This design was run with a modified .lib file in place of the original IHP SG13G2 PDK's. Gate delays, capacitances and power were changed (see the excerpt below), so these are not the results of the original IHP SG13G2. The PDK's .lef, .gds and wire RC files are unchanged.

===== src/rtl/mips_pkg.sv =====
// Shared MIPS datapath constants used by the write-back / register-file slice.
package mips_pkg;

  localparam int DATA_W     = 32;
  localparam int REG_ADDR_W = 5;
  localparam int NUM_REGS   = 32;

  localparam logic [REG_ADDR_W-1:0] REG_ZERO = '0;

endpackage


===== src/rtl/regfile_core.sv =====
// Architectural register storage: one synchronous write port, three raw
// combinational read ports, every entry cleared by the asynchronous reset.
// Zero-register and bypass policy live in the parent; the core stores whatever
// it is told to store.
module regfile_core
  import mips_pkg::*;
#(
  parameter int DATA_W   = mips_pkg::DATA_W,
  parameter int ADDR_W   = mips_pkg::REG_ADDR_W,
  parameter int NUM_REGS = mips_pkg::NUM_REGS
) (
  input  logic              clk,
  input  logic              reset,
  input  logic              we,
  input  logic [ADDR_W-1:0] waddr,
  input  logic [DATA_W-1:0] wdata,
  input  logic [ADDR_W-1:0] raddr_a,
  input  logic [ADDR_W-1:0] raddr_b,
  input  logic [ADDR_W-1:0] raddr_c,
  output logic [DATA_W-1:0] rdata_a,
  output logic [DATA_W-1:0] rdata_b,
  output logic [DATA_W-1:0] rdata_c
);

  logic [DATA_W-1:0] regs [NUM_REGS];

  // Storage update: reset clears every entry, otherwise commit the write port.
  always_ff @(posedge clk or posedge reset) begin
    if (reset) begin
      for (int i = 0; i < NUM_REGS; i++) begin
        regs[i] <= '0;
      end
    end else if (we) begin
      regs[waddr] <= wdata;
    end
  end

  assign rdata_a = regs[raddr_a];
  assign rdata_b = regs[raddr_b];
  assign rdata_c = regs[raddr_c];

endmodule


===== src/rtl/wb_regfile.sv =====
// Write-back stage plus register file: selects the write-back value, commits
// it to storage, serves two bypassed ID read ports and a raw debug port, and
// counts committed writes with a saturating counter.
module wb_regfile
  import mips_pkg::*;
#(
  parameter int DATA_W   = mips_pkg::DATA_W,
  parameter int ADDR_W   = mips_pkg::REG_ADDR_W,
  parameter int NUM_REGS = mips_pkg::NUM_REGS,
  parameter bit BYPASS   = 1'b1
) (
  input  logic              clk,
  input  logic              reset,
  input  logic [DATA_W-1:0] wb_alu_result,
  input  logic [DATA_W-1:0] wb_read_data,
  input  logic [ADDR_W-1:0] wb_write_reg,
  input  logic              wb_mem_to_reg,
  input  logic              wb_reg_write,
  input  logic [ADDR_W-1:0] rs_addr,
  input  logic [ADDR_W-1:0] rt_addr,
  output logic [DATA_W-1:0] rs_data,
  output logic [DATA_W-1:0] rt_data,
  output logic [DATA_W-1:0] wb_data,
  output logic              wb_commit,
  input  logic [ADDR_W-1:0] dbg_addr,
  output logic [DATA_W-1:0] dbg_data,
  output logic [31:0]       wr_count
);

  localparam logic [ADDR_W-1:0] ZERO_IDX = '0;

  logic [DATA_W-1:0] raw_rs;
  logic [DATA_W-1:0] raw_rt;

  // A write to r0 is not a commit: it neither reaches storage nor counts.
  assign wb_data   = wb_mem_to_reg ? wb_read_data : wb_alu_result;
  assign wb_commit = wb_reg_write && (wb_write_reg != ZERO_IDX);

  regfile_core #(
    .DATA_W   (DATA_W),
    .ADDR_W   (ADDR_W),
    .NUM_REGS (NUM_REGS)
  ) u_core (
    .clk     (clk),
    .reset   (reset),
    .we      (wb_commit),
    .waddr   (wb_write_reg),
    .wdata   (wb_data),
    .raddr_a (rs_addr),
    .raddr_b (rt_addr),
    .raddr_c (dbg_addr),
    .rdata_a (raw_rs),
    .rdata_b (raw_rt),
    .rdata_c (dbg_data)
  );

  // ID read ports: r0 reads zero, a same-cycle commit to the same index is
  // forwarded when bypass is enabled, otherwise the stored value is returned.
  always_comb begin
    rs_data = raw_rs;
    rt_data = raw_rt;
    if (BYPASS && wb_commit && (rs_addr == wb_write_reg)) begin
      rs_data = wb_data;
    end
    if (BYPASS && wb_commit && (rt_addr == wb_write_reg)) begin
      rt_data = wb_data;
    end
    if (rs_addr == ZERO_IDX) begin
      rs_data = '0;
    end
    if (rt_addr == ZERO_IDX) begin
      rt_data = '0;
    end
  end

  // Committed-write counter; sticks at all-ones instead of wrapping.
  always_ff @(posedge clk or posedge reset) begin
    if (reset) begin
      wr_count <= '0;
    end else if (wb_commit && (wr_count != 32'hFFFF_FFFF)) begin
      wr_count <= wr_count + 32'd1;
    end
  end

endmodule


===== config.mk =====
export PLATFORM = ihp-sg13g2
export DESIGN_NAME = wb_regfile
export DESIGN_NICKNAME = d
export VERILOG_FILES = /design/src/rtl/mips_pkg.sv /design/src/rtl/regfile_core.sv /design/src/rtl/wb_regfile.sv
export SDC_FILE = /design/constraint.sdc
export NUM_CORES = 2
export LEC_CHECK = 0
export ABC_AREA = 1
export BUFFER_PORTS_ARGS = -buffer_cell sg13g2_buf_2
export CAP_MARGIN = 5
export CORE_MARGIN = 25
export CORE_UTILIZATION = 55
export CTS_CLUSTER_DIAMETER = 50
export CTS_CLUSTER_SIZE = 4
export DETAILED_ROUTE_END_ITERATION = 7
export LIB_FILES = /design/modified/sg13g2_stdcell_typ_1p20V_25C.lib
export PLACE_DENSITY = 0.75
export SLEW_MARGIN = 20
export SYNTH_ARGS = -nofsm -noshare
export SYNTH_HDL_FRONTEND = slang
export SYNTH_SLANG_ARGS = --single-unit
export TNS_END_PERCENT = 1

===== constraint.sdc =====
create_clock -name clk -period 24.4 [get_ports clk]
set_input_delay 0 -clock clk [delete_from_list [all_inputs] [get_ports clk]]
set_output_delay 0 -clock clk [all_outputs]
set_load 0.05 [all_outputs]

===== ihp-sg13g2_excerpts/config.mk =====
# From ihp-sg13g2/config.mk (excerpt)
# The design's config.mk overrides what is set with ?=.
export DONT_USE_CELLS += \
sg13g2_lgcp_1 \
sg13g2_sighold \
sg13g2_slgcp_1 \
sg13g2_dfrbp_2
export CORE_MARGIN ?= 17.5
export PLACE_DENSITY ?= 0.65
export MIN_ROUTING_LAYER    ?= Metal2
export MAX_ROUTING_LAYER    ?= Metal5

===== ihp-sg13g2_excerpts/tech.lef =====
# From ihp-sg13g2/lef/sg13g2_tech.lef (excerpt)
LAYER Metal2
  TYPE ROUTING ;
  DIRECTION VERTICAL ;
  PITCH 0.48 ;
  WIDTH 0.20 ;
END Metal2
LAYER Metal3
  TYPE ROUTING ;
  DIRECTION HORIZONTAL ;
  PITCH 0.42 ;
  WIDTH 0.20 ;
END Metal3
LAYER Metal4
  TYPE ROUTING ;
  DIRECTION VERTICAL ;
  PITCH 0.48 ;
  WIDTH 0.20 ;
END Metal4
LAYER Metal5
  TYPE ROUTING ;
  DIRECTION HORIZONTAL ;
  PITCH 0.42 ;
  WIDTH 0.20 ;
END Metal5
# From ihp-sg13g2/lef/sg13g2_stdcell.lef (excerpt)
SITE CoreSite
  CLASS CORE ;
  SIZE 0.48 BY 3.78 ;
END CoreSite

===== ihp-sg13g2_excerpts/setRC.tcl =====
# From ihp-sg13g2/setRC.tcl (excerpt)
# Resistance in kohm and capacitance in pF, per um of wire. Final timing uses extracted values instead.
set_layer_rc -layer Metal2 -resistance 2.53519E-03 -capacitance 1.69121E-04
set_layer_rc -layer Metal3 -resistance 1.54329E-03 -capacitance 1.82832E-04
set_layer_rc -layer Metal4 -resistance 6.31424E-04 -capacitance 1.66454E-04
set_layer_rc -layer Metal5 -resistance 6.84051E-04 -capacitance 8.57431E-05
set_wire_rc -signal -resistance 2.07259E-03 -capacitance 1.73072E-04
set_wire_rc -clock -resistance 2.48603E-03 -capacitance 1.44812E-04

===== ihp-sg13g2_excerpts/modified/cells.lib =====
/* modified .lib (not the original values) */
/* Excerpt of the modified library that the flow read. Cells: for some kinds of gate, the type with
   the most instances after synthesis. It also covers part of the worst setup path after layout.
   Some of that path's arcs have their delay table, with only the index points near the path's slews
   and loads. Where several tables fit an arc's edges, the slowest sets its delay; tables that set
   no delay on this path are left out. Further tables are examples, with their first few index
   points only. Everything else is left out. */
/* /design/modified/sg13g2_stdcell_typ_1p20V_25C.lib (modified) */
library (sg13g2_stdcell_typ_1p20V_25C) {
  delay_model : table_lookup;
  capacitive_load_unit (1,pf);
  leakage_power_unit : "1pW";
  time_unit : "1ns";
  voltage_unit : "1V";
  nom_voltage : 1.2;
  power_lut_template (POWER_7x7ds1) {
    variable_1 : input_transition_time;
    variable_2 : total_output_net_capacitance;
  }
  lu_table_template (TIMING_DELAY_7x7ds1) {
    variable_1 : input_net_transition;
    variable_2 : total_output_net_capacitance;
  }
  power_lut_template (passive_POWER_7x1ds1) {
    variable_1 : input_transition_time;
  }
  cell (sg13g2_a21oi_1) {
    area : 9.072;
    cell_leakage_power : 209.493;
    pin (Y) {
      direction : "output";
      function : "!((A1*A2)+B1)";
      internal_power () {
        related_pin : "B1";
        rise_power (POWER_7x7ds1) {
          index_1 ("0.0186, 0.0966");
          index_2 ("0.001, 0.0234, 0.039");
          values ( \
            "0.00257959, 0.00309428, 0.0030468", \
            "0.00251122, 0.00280801, 0.00286326" \
          );
        }
      }
    }
    pin (A1) {
      direction : "input";
      capacitance : 0.0022303;
    }
    pin (A2) {
      direction : "input";
      capacitance : 0.00225662;
    }
    pin (B1) {
      direction : "input";
      capacitance : 0.00212993;
    }
  }
  cell (sg13g2_a22oi_1) {
    area : 10.8486;
    pin (Y) {
      direction : "output";
      function : "!((A1*A2)+(B1*B2))";
      timing () {
        related_pin : "B1";
        timing_sense : negative_unate;
        timing_type : combinational;
        when : "(A1 * !A2)";
        cell_rise (TIMING_DELAY_7x7ds1) {
          index_1 ("0.0186, 0.0966");
          index_2 ("0.001, 0.0234, 0.039");
          values ( \
            "0.0547317, 0.181714, 0.268307", \
            "0.0840899, 0.216218, 0.303079" \
          );
        }
      }
    }
    pin (A1) {
      direction : "input";
      capacitance : 0.00229667;
    }
    pin (A2) {
      direction : "input";
      capacitance : 0.00229081;
    }
    pin (B1) {
      direction : "input";
      capacitance : 0.00224802;
    }
    pin (B2) {
      direction : "input";
      capacitance : 0.00223139;
    }
  }
  cell (sg13g2_and2_1) {
    area : 9.072;
    cell_leakage_power : 313.751;
    pin (X) {
      direction : "output";
      function : "(A*B)";
      timing () {
        related_pin : "A";
        timing_sense : positive_unate;
        timing_type : combinational;
        cell_rise (TIMING_DELAY_7x7ds1) {
          index_1 ("0.0186, 0.0966, 0.174");
          index_2 ("0.001, 0.0234");
          values ( \
            "0.0444193, 0.0905049", \
            "0.0659864, 0.112724", \
            "0.0801394, 0.127431" \
          );
        }
      }
    }
    pin (A) {
      direction : "input";
      capacitance : 0.00279682;
    }
    pin (B) {
      direction : "input";
      capacitance : 0.00278973;
    }
  }
  cell (sg13g2_buf_1) {
    area : 7.2576;
    cell_leakage_power : 263.658;
    pin (X) {
      direction : "output";
      function : "A";
    }
    pin (A) {
      direction : "input";
      capacitance : 0.00208232;
    }
  }
  cell (sg13g2_buf_2) {
    area : 9.072;
    pin (X) {
      direction : "output";
      function : "A";
      timing () {
        related_pin : "A";
        timing_sense : positive_unate;
        timing_type : combinational;
        cell_rise (TIMING_DELAY_7x7ds1) {
          index_1 ("0.0186, 0.0966");
          index_2 ("0.001, 0.0468, 0.078");
          values ( \
            "0.0409299, 0.0921275, 0.124076", \
            "0.0682611, 0.120248, 0.152161" \
          );
        }
        cell_fall (TIMING_DELAY_7x7ds1) {
          index_1 ("0.0186, 0.0966");
          index_2 ("0.0468, 0.078, 0.1296");
          values ( \
            "0.0894746, 0.115125, 0.157085", \
            "0.116909, 0.142622, 0.184556" \
          );
        }
      }
    }
    pin (A) {
      direction : "input";
      capacitance : 0.00240972;
    }
  }
  cell (sg13g2_dfrbpq_1) {
    area : 48.9888;
    cell_leakage_power : 643.25;
    pin (Q) {
      direction : "output";
      function : "IQ";
      timing () {
        related_pin : "CLK";
        timing_sense : non_unate;
        timing_type : rising_edge;
        cell_rise (TIMING_DELAY_7x7ds1) {
          index_1 ("0.0186, 0.0966, 0.174");
          index_2 ("0.001, 0.0234");
          values ( \
            "0.173506, 0.245927", \
            "0.21521, 0.288269", \
            "0.243703, 0.316628" \
          );
        }
      }
    }
    pin (CLK) {
      direction : "input";
      capacitance : 0.00221574;
      internal_power () {
        rise_power (passive_POWER_7x1ds1) {
          index_1 ("0.0186, 0.0966");
          values ( \
            "0.0148027, 0.0142851" \
          );
        }
      }
    }
    pin (D) {
      direction : "input";
      capacitance : 0.0011357;
    }
    pin (RESET_B) {
      direction : "input";
      capacitance : 0.00406933;
    }
    ff (IQ,IQN) {
      clear : "RESET_B'";
      clocked_on : "CLK";
      next_state : "D";
    }
  }
  cell (sg13g2_inv_1) {
    area : 5.4432;
    cell_leakage_power : 78.754;
    pin (Y) {
      direction : "output";
      function : "!(A)";
      timing () {
        related_pin : "A";
        timing_sense : negative_unate;
        timing_type : combinational;
        cell_rise (TIMING_DELAY_7x7ds1) {
          index_1 ("0.0966, 0.174, 0.3294, 0.6408, 1.263");
          index_2 ("0.0234, 0.039, 0.0648");
          values ( \
            "0.0777012, 0.105129, 0.14881", \
            "0.0982283, 0.128855, 0.174431", \
            "0.129983, 0.168613, 0.221614", \
            "0.1761, 0.228182, 0.297468", \
            "0.235575, 0.310384, 0.404518" \
          );
        }
      }
    }
    pin (A) {
      direction : "input";
      capacitance : 0.00289612;
    }
  }
  cell (sg13g2_mux2_1) {
    area : 18.144;
    cell_leakage_power : 426.166;
    pin (X) {
      direction : "output";
      function : "(!S*A0)+(S*A1)";
      timing () {
        related_pin : "A0";
        timing_sense : positive_unate;
        timing_type : combinational;
        cell_rise (TIMING_DELAY_7x7ds1) {
          index_1 ("0.0186, 0.0966");
          index_2 ("0.001, 0.0234, 0.039");
          values ( \
            "0.0645429, 0.122237, 0.158501", \
            "0.0935559, 0.151521, 0.187865" \
          );
        }
      }
    }
    pin (A0) {
      direction : "input";
      capacitance : 0.00264152;
    }
    pin (A1) {
      direction : "input";
      capacitance : 0.00274038;
    }
    pin (S) {
      direction : "input";
      capacitance : 0.00479779;
    }
  }
  cell (sg13g2_nand2_1) {
    area : 7.2576;
    cell_leakage_power : 181.178;
    pin (Y) {
      direction : "output";
      function : "!(A*B)";
    }
    pin (A) {
      direction : "input";
      capacitance : 0.00294365;
    }
    pin (B) {
      direction : "input";
      capacitance : 0.00303768;
    }
  }
  cell (sg13g2_nand4_1) {
    area : 10.8864;
    pin (Y) {
      direction : "output";
      function : "!(A*B*C*D)";
      timing () {
        related_pin : "A";
        timing_sense : negative_unate;
        timing_type : combinational;
        cell_fall (TIMING_DELAY_7x7ds1) {
          index_1 ("0.0186, 0.0966, 0.174");
          index_2 ("0.0234, 0.039");
          values ( \
            "0.259831, 0.394587", \
            "0.296451, 0.431712", \
            "0.33302, 0.469131" \
          );
        }
      }
    }
    pin (A) {
      direction : "input";
      capacitance : 0.00292845;
    }
    pin (B) {
      direction : "input";
      capacitance : 0.00307055;
    }
    pin (C) {
      direction : "input";
      capacitance : 0.00308965;
    }
    pin (D) {
      direction : "input";
      capacitance : 0.00305933;
    }
  }
  cell (sg13g2_nor2_1) {
    area : 7.2576;
    cell_leakage_power : 211.455;
    pin (Y) {
      direction : "output";
      function : "!(A+B)";
      timing () {
        related_pin : "A";
        timing_sense : negative_unate;
        timing_type : combinational;
        cell_rise (TIMING_DELAY_7x7ds1) {
          index_1 ("0.0186, 0.0966, 0.174");
          index_2 ("0.001, 0.0234");
          values ( \
            "0.0369142, 0.152167", \
            "0.0577373, 0.179555", \
            "0.0690518, 0.203452" \
          );
        }
      }
    }
    pin (A) {
      direction : "input";
      capacitance : 0.0022501;
    }
    pin (B) {
      direction : "input";
      capacitance : 0.0021601;
    }
  }
  cell (sg13g2_o21ai_1) {
    area : 9.072;
    cell_leakage_power : 165.898;
    pin (Y) {
      direction : "output";
      function : "!((A1+A2)*B1)";
      timing () {
        related_pin : "B1";
        timing_sense : negative_unate;
        timing_type : combinational;
        when : "(!A1 * A2)";
        cell_fall (TIMING_DELAY_7x7ds1) {
          index_1 ("0.0966, 0.174");
          index_2 ("0.039, 0.0648, 0.108");
          values ( \
            "0.209424, 0.306168, 0.468011", \
            "0.244166, 0.34255, 0.50436" \
          );
        }
      }
      internal_power () {
        related_pin : "B1";
        rise_power (POWER_7x7ds1) {
          index_1 ("0.0186, 0.0966");
          index_2 ("0.001, 0.0234, 0.039");
          values ( \
            "0.00229577, 0.00299195, 0.00298162", \
            "0.00208786, 0.002672, 0.00272482" \
          );
        }
      }
    }
    pin (A1) {
      direction : "input";
      capacitance : 0.00350641;
    }
    pin (A2) {
      direction : "input";
      capacitance : 0.00347422;
    }
    pin (B1) {
      direction : "input";
      capacitance : 0.00333802;
    }
  }
  cell (sg13g2_or3_1) {
    area : 12.7008;
    cell_leakage_power : 168.254;
    pin (X) {
      direction : "output";
      function : "(A+B+C)";
      timing () {
        related_pin : "A";
        timing_sense : positive_unate;
        timing_type : combinational;
        cell_rise (TIMING_DELAY_7x7ds1) {
          index_1 ("0.0186, 0.0966");
          index_2 ("0.001, 0.0234");
          values ( \
            "0.0380883, 0.0779962", \
            "0.0622108, 0.102351" \
          );
        }
      }
    }
    pin (A) {
      direction : "input";
      capacitance : 0.00199756;
    }
    pin (B) {
      direction : "input";
      capacitance : 0.00194628;
    }
    pin (C) {
      direction : "input";
      capacitance : 0.00185037;
    }
  }
  cell (sg13g2_xnor2_1) {
    area : 14.5152;
    cell_leakage_power : 282.412;
    pin (Y) {
      direction : "output";
      function : "!(A^B)";
      timing () {
        related_pin : "A";
        timing_sense : non_unate;
        timing_type : combinational;
        cell_rise (TIMING_DELAY_7x7ds1) {
          index_1 ("0.0186, 0.0966");
          index_2 ("0.001, 0.0234, 0.039");
          values ( \
            "0.0582038, 0.199464, 0.295691", \
            "0.0876734, 0.233884, 0.330501" \
          );
        }
      }
    }
    pin (A) {
      direction : "input";
      capacitance : 0.0062964;
    }
    pin (B) {
      direction : "input";
      capacitance : 0.00569891;
    }
  }
}

(results with the modified .lib)
### After elaboration in Yosys (flattened, before gate mapping)

Index checks and enable logic that the tools add are counted.

| cells by class | value |
|---|---|
| bitwise logic cells | 4 |
| mux-type cells | 17 |
| order comparisons | 5 |
| eq/ne operators | 3 |
| $add $sub $neg | 1 |
| reduce and logical (&&, ||, !) cells | 8 |

Operator list:

| cell | count |
|---|---|
| $bwmux W1024 | 1 |
| $bmux W32 S5 | 3 |
| $mux W32 | 12 |
| $demux W32 S5 | 1 |
| $add A32 B1 Y32 const B | 1 |
| $ne A32 B32 Y1 const B | 1 |
| $ge A6 B6 Y1 const B | 4 |
| $not A5 Y6 | 4 |
| $eq A5 B5 Y1 | 2 |
| $logic_not A5 Y1 | 2 |
| $lt A6 B1 Y1 const B | 1 |
| $logic_and A1 B1 Y1 | 5 |
| $reduce_bool A5 Y1 | 1 |

| storage, ports and cells | value |
|---|---|
| logic and storage cells | 71 |
| flip-flop bits (word level) | 1,056 |
| input bits | 88 |
| output and inout bits | 161 |

### Logic depth before layout (Yosys ltp)

| depth | value |
|---|---|
| depth after elaboration | 6 |
| gate-level depth with buffers | 21 |
| gate-level depth less buffers | 15 |

### Hierarchy

Synthesis repeated with hierarchy kept, for this count alone.

| unflattened totals | value |
|---|---|
| cell total of the unflattened synthesis | 11,962 |
| area, all modules | 179,788.9 um^2 |

Modules (own cells, without submodules):

| module | area each (um^2) | times used | sequential area each (um^2) | cells an instance |
|---|---|---|---|---|
| regfile_core | 173,639.9 | 1 | 50,164.5 | 11,446 |
| wb_regfile | 6,149.0 | 1 | 1,567.6 | 516 |

### Least setup slack after synthesis

OpenSTA, ideal clock, no wires.

| timing | value |
|---|---|
| path type | flip-flop to flip-flop |
| start point | register wr_count[1] |
| end point | register wr_count[25] |
| library setup time | 136 ps |
| arrival time | 1,673 ps |
| slack | 22,591 ps |
| period minus slack after synthesis | 1,809 ps |
| data required time | 24,264 ps |
| buffers on the path | 5 |
| stages on the path, launching flop included | 19 |
| cell sequence | dfrbpq_1 nand2_2 or4_1 buf_4 or4_1 buf_4 nor2_2 nand2_2 nor2_2 nand2_2 or4_1 buf_4 or3_1 buf_4 or4_1 buf_4 xnor2_1 nand2_2 nand2_2 |

| between the ends | value |
|---|---|
| word-level cells in the longest chain between the ends | 2 |
| elaborated cells on any way between the ends | 3 |
| those cells by class | add/sub (1); eq/ne (1); reduce/logical (1) |

Ends and longest elaborated chain:

| item | line | text |
|---|---|---|
| start: declaration | wb_regfile.sv:27 | `output logic [31:0] wr_count` |
| start signal: assignment | wb_regfile.sv:81 | `wr_count <= wr_count + 32'd1;` |
| branches (longest 2 deep; another with $add A32 B1 Y32) | n/a |  |

Several ways; the timed one is not identified.
A chain may end at the register's enable or synchronous reset.

### Worst setup path in the final report

| timing | value |
|---|---|
| start point | input wb_reg_write |
| end point | output rt_data[1] |

| between the ends | value |
|---|---|
| word-level cells in the longest chain between the ends | 4 |

Ends and longest elaborated chain:

| item | line | text |
|---|---|---|
| start: declaration | wb_regfile.sv:18 | `input logic wb_reg_write,` |
| $logic_and A1 B1 Y1 | wb_regfile.sv:37 | `assign wb_commit = wb_reg_write && (wb_write_reg != ZERO_IDX);` |
| $logic_and A1 B1 Y1 | wb_regfile.sv:65 | `if (BYPASS && wb_commit && (rt_addr == wb_write_reg)) begin` |
| $mux W32 | wb_regfile.sv:65 |  |
| $mux W32 | wb_regfile.sv:71 | `if (rt_addr == ZERO_IDX) begin` |
| end: declaration | wb_regfile.sv:22 | `output logic [DATA_W-1:0] rt_data,` |

No other way between the ends.

### Cells and area after synthesis, for the excerpt's cell types

Instances and area:

| cell type | count | total area (um^2) |
|---|---|---|
| a21oi_1 | 1,892 | 17,164.2 |
| buf_1 | 1,401 | 10,167.9 |
| nor2_1 | 1,186 | 8,607.5 |
| o21ai_1 | 1,170 | 10,614.2 |
| dfrbpq_1 | 1,024 | 50,164.5 |
| inv_1 | 641 | 3,489.1 |
| nand2_1 | 395 | 2,866.8 |
| a22oi_1 | 153 | 1,659.8 |
| buf_2 | 46 | 417.3 |
| mux2_1 | 36 | 653.2 |
| and2_1 | 30 | 272.2 |
| xnor2_1 | 28 | 406.4 |
| or3_1 | 13 | 165.1 |
| nand4_1 | 7 | 76.2 |
| types not in the excerpt (17) | 1,098 | 13,506.4 |
| all cells | 9,120 | 120,230.9 |

### Worst setup path after layout, arc by arc

Extracted parasitics: loads include the wires, and delays are computed at the effective capacitance, not at the whole load.

| start of the path | value |
|---|---|
| path type | input port to output port |
| arrival at the input port | 0.0000 ns |

Arc by arc:

| cell type | pins | transitions | wire delay to the input (ns) | slew at the input (ns) | output load (pF) | cell delay (ns) | output arrival (ns) |
|---|---|---|---|---|---|---|---|
| dlygate4sd3_1 | A->X | rise->rise | 0.0000 | 0.0001 | 0.0036 | 0.2514 | 0.2515 |
| buf_2 | A->X | rise->rise | 0.0000 | 0.0267 | 0.0210 | 0.0660 | 0.3174 |
| buf_1 | A->X | rise->rise | 0.0006 | 0.0385 | 0.0361 | 0.1162 | 0.4342 |
| o21ai_1 | B1->Y | rise->fall | 0.0004 | 0.1113 | 0.0599 | 0.2935 | 0.7281 |
| inv_1 | A->Y | fall->rise | 0.0007 | 0.3218 | 0.0517 | 0.1920 | 0.9208 |
| nand4_1 | A->Y | rise->fall | 0.0003 | 0.1587 | 0.0340 | 0.4176 | 1.3386 |
| inv_1 | A->Y | fall->rise | 0.0007 | 0.4333 | 0.0308 | 0.1653 | 1.5046 |
| buf_1 | A->X | rise->rise | 0.0010 | 0.1303 | 0.1048 | 0.2783 | 1.7839 |
| buf_1 | A->X | rise->rise | 0.0016 | 0.3130 | 0.0455 | 0.1892 | 1.9748 |
| buf_1 | A->X | rise->rise | 0.0020 | 0.1396 | 0.0439 | 0.1584 | 2.1352 |
| a21oi_1 | B1->Y | rise->fall | 0.0004 | 0.1345 | 0.0041 | 0.0592 | 2.1949 |
| a22oi_1 | B1->Y | fall->rise | 0.0000 | 0.0486 | 0.0064 | 0.0968 | 2.2918 |
| inv_1 | A->Y | rise->fall | 0.0001 | 0.0900 | 0.0105 | 0.0428 | 2.3347 |
| buf_2 | A->X | fall->fall | 0.0002 | 0.0311 | 0.0550 | 0.0997 | 2.4345 |

| at the end point | value |
|---|---|
| arrival time | 2.4359 ns |
| data required time | 24.4000 ns |
| slack | 21.9641 ns |

(results with the modified .lib)
==> impl_metrics.tcl <==
set metrics [dict create \
    status "complete, but fails checks" \
    violations "fanout limit" \
    cp_slowest_cell "nand4_1" \
    cts.sinks 1024 \
    cts.path.max_buffers 4 \
    clock.fmax_mhz 411 \
    yosys_warnings 1 \
    cp_max_fo 8 \
    numCtsBuffers 350 \
    fin_setup_tns_ns 0 \
    crit_family "buffers and inverters" \
    syn_area_um2 120000 \
    crit_top_cell "buf_1" \
    post-cts-setup-buffer-count 0 \
    hpwl_mm 317 \
    wl_per_cell_um 43.1 \
    die_y_um 518 \
    cp_num_buf_inv 10 \
    drive_gt1_share_pct 7.03 \
    drc 0 \
    critical_path_required_ns 24.40 \
    firstDrtPassIters 6 \
    vias_per_cell 8.04 \
    hold_ws_ns 0.0862 \
    fp.dieArea_um2 268000 \
    drv_fanout 1 \
    cts-root-buf "buf_16" \
    tightest_slew_ns 1.02 \
    total_power_mw 9.50 \
    p_leak_nw 10200 \
    grt_max_degree 17 \
    yosys.area.top_type "dfrbpq_1" \
    synth_ff_type "dfrbpq_1" \
    final_cells 9783 \
    areaGrowthSynthToFinish_pct 16.7 \
    fin_crit_ns 2.44 \
    post-route-period-util_pct 9.98 \
    rows 123 \
    power_density_nw_per_um2 67.7 \
    path_cells "dlygate4sd3_1, buf_2, buf_1, o21ai_1, inv_1, nand4_1, inv_1, buf_1, buf_1, buf_1, a21oi_1, a22oi_1, inv_1, buf_2" \
    cp-start-kind "primary input" \
    ir_worst_vdd_uv 2090 \
    numPortBuffers 248 \
    layout_commonest_cell "a21oi_1" \
    syn-num-nets 9208 \
    dr_total_vias 78700 \
    ys_ff_latch 1024 \
    grt_pass1_wl_mm 595 \
    hold_viol 0 \
    rsz0062_at_grt "no" \
    crit_path_end_kind "output pin" \
    worstSetupPathType "in2out" \
    coreArea_um2 217000 \
    synth_cell_type_count 31 \
    grt.total_usage_pct 19.5 \
    synthCells 9120 \
    fillCellCount 10700 \
    finalMaxSlewViolations 0 \
    gp_congestion 0.630 \
    cts_tree "built" \
    routed_wirelength_mm 421 \
    route.antenna.remaining_nets 0 \
    ys_top_cells_by_area "dfrbpq_1 (42%), a21oi_1 (14%), o21ai_1 (8.8%)" \
    worst_path_largest_cell_delay_ns 0.42 \
    slew-limit-headroom_pct 59.3 \
    placed_area_um2 122000 \
    boundaryPins 249 \
    ctsResizeCount 0 \
    multi_input_area_um2 55900 \
    final.setup_skew_ns 0.00275 \
    clk_pin_slew_ns 0.01 \
    grt_pass1_vias 70700 \
    crit_arrival_ns 2.44 \
    syn_area_per_cell_um2 13.2 \
    start_util_pct 55.4 \
    antenna_found_initial 1 \
    min_path_type "in2reg" \
    taps 0 \
    grt-ovfl-total 0 \
    drv_cap 0 \
    ys_seq_area_share_pct 41.7 \
    detail_route.iter0.violations 10500 \
    synth_top_cell_area_share_pct 41.7 \
    setup_viol 0 \
    stdcell_area_um2 140000 \
    seqCellArea_um2 50200 \
    clkLatencyLatePin_ns 0.29 \
    dp.cells 9340 \
    final_cell_mix "a21oi_1 (1,892), buf_1 (1,427), nor2_1 (1,186)" \
    nNetsFinal 9797 \
    htree_levels 6 \
    die_x_um 518 \
]
-- power breakdown --
| group | internal [mW] | switching [mW] |
|---|---|---|
| Sequential | 3.72 | 0.251 |
| Combinational | 0.451 | 0.578 |
| Clock | 3.75 | 0.748 |
-- registers in the layout, indices dropped and copies added (netlist names) --
register	cells
wr_count	32
u_core.regs	992
-- cell usage after synthesis (8+ instances only) --
| cell | instances |
|---|---|
| and2_1 | 30 |
| nand3_1 | 35 |
| a21o_1 | 76 |
| mux2_1 | 36 |
| a22oi_1 | 153 |
| buf_4 | 8 |
| inv_1 | 641 |
| buf_1 | 1401 |
| nand3b_1 | 12 |
| o21ai_1 | 1170 |
| or3_1 | 13 |
| nor2b_1 | 46 |
| nor2_1 | 1186 |
| a21oi_1 | 1892 |
| xnor2_1 | 28 |
| a221oi_1 | 555 |
| nor3_1 | 274 |
| dfrbpq_1 | 1024 |
| buf_2 | 46 |
| nor4_1 | 23 |
| or4_1 | 9 |
| nand2b_1 | 37 |
| nand2_1 | 395 |
-- per-layer routing --
metal   track usage [%]  vias up  wire length [µm]
Metal1                -    33500                 -
Metal2             42.2    36000            158000
Metal3             31.7     8309            185000
Metal4             4.64      886             67800
Metal5            0.826        -             10300
-- worst paths after layout --
check,slack (ns),startpoint,cells after the start,end
max,21.96,wb_reg_write,14,rt_data[1]
min,0.09,wb_alu_result[23],4,u_core.regs[599]
max reg2reg,22.60,wr_count[1],14,wr_count[6]
min reg2reg,0.29,wr_count[31],2,wr_count[31]
max in group asynchronous,22.62,reset,12,u_core.regs[663]
min in group asynchronous,0.24,reset,3,wr_count[31]
-- layout make-up --
cell class / instances / area share, %
multi-input cells: 6000 / 39.8
flip-flops and latches: 1024 / 35.7
clock buffers: 407 / 12.7
repair buffers: 1692 / 9.18
inverters: 641 / 2.49
clock inverters: 17 / 0.0879
diodes: 2 / 0.00776
-- metrics by stage --
stage / utilization, % / setup WS [ns]
6_report: 64.6 / 21.96
5_1_grt: 64.6 / 21.88
4_1_cts: 64.6 / 22.10
3_5_place_dp: 56.2 / 22.19
3_3_place_gp: 56.2 / 22.20
2_1_floorplan: - / 15.63
-- logic make-up (layout without fill, tap and decap cells) --
| family | count (synthesis) | after routing | share of synthesized area (%) |
|---|---|---|---|
| AOI/OAI and AO/OA | 3848 | 3848 | 32.0 |
| buffers and inverters | 2096 | 2757 | 11.8 |
| and+or+nand+nor | 2085 | 2085 | 13.5 |
| DFF | 1024 | 1024 | 41.7 |
| muxes | 36 | 36 | 0.543 |
| xor gates and xnor gates | 31 | 31 | 0.374 |
| other | 0 | 2 | 0 |
-- worst register-to-register path, stage delays in order, from the launching register on --
cell      delay (ns)
dfrbpq_1        0.25
nand2_2         0.11
or4_1           0.12
or4_1           0.12
or4_1           0.10
or4_1           0.09
or4_1           0.10
or4_1           0.11
or3_1           0.09
nor2b_1         0.10
nor2_1          0.13
buf_1           0.13
buf_1           0.10
nand2_1         0.06
nand2_1         0.05
-- repair_timing --
action	in CTS	in global routing
hold buffers	17	0
endpoints found under the hold margin	34	0
endpoints found under the setup margin	0	0
(Power assumes the default switching activity.)
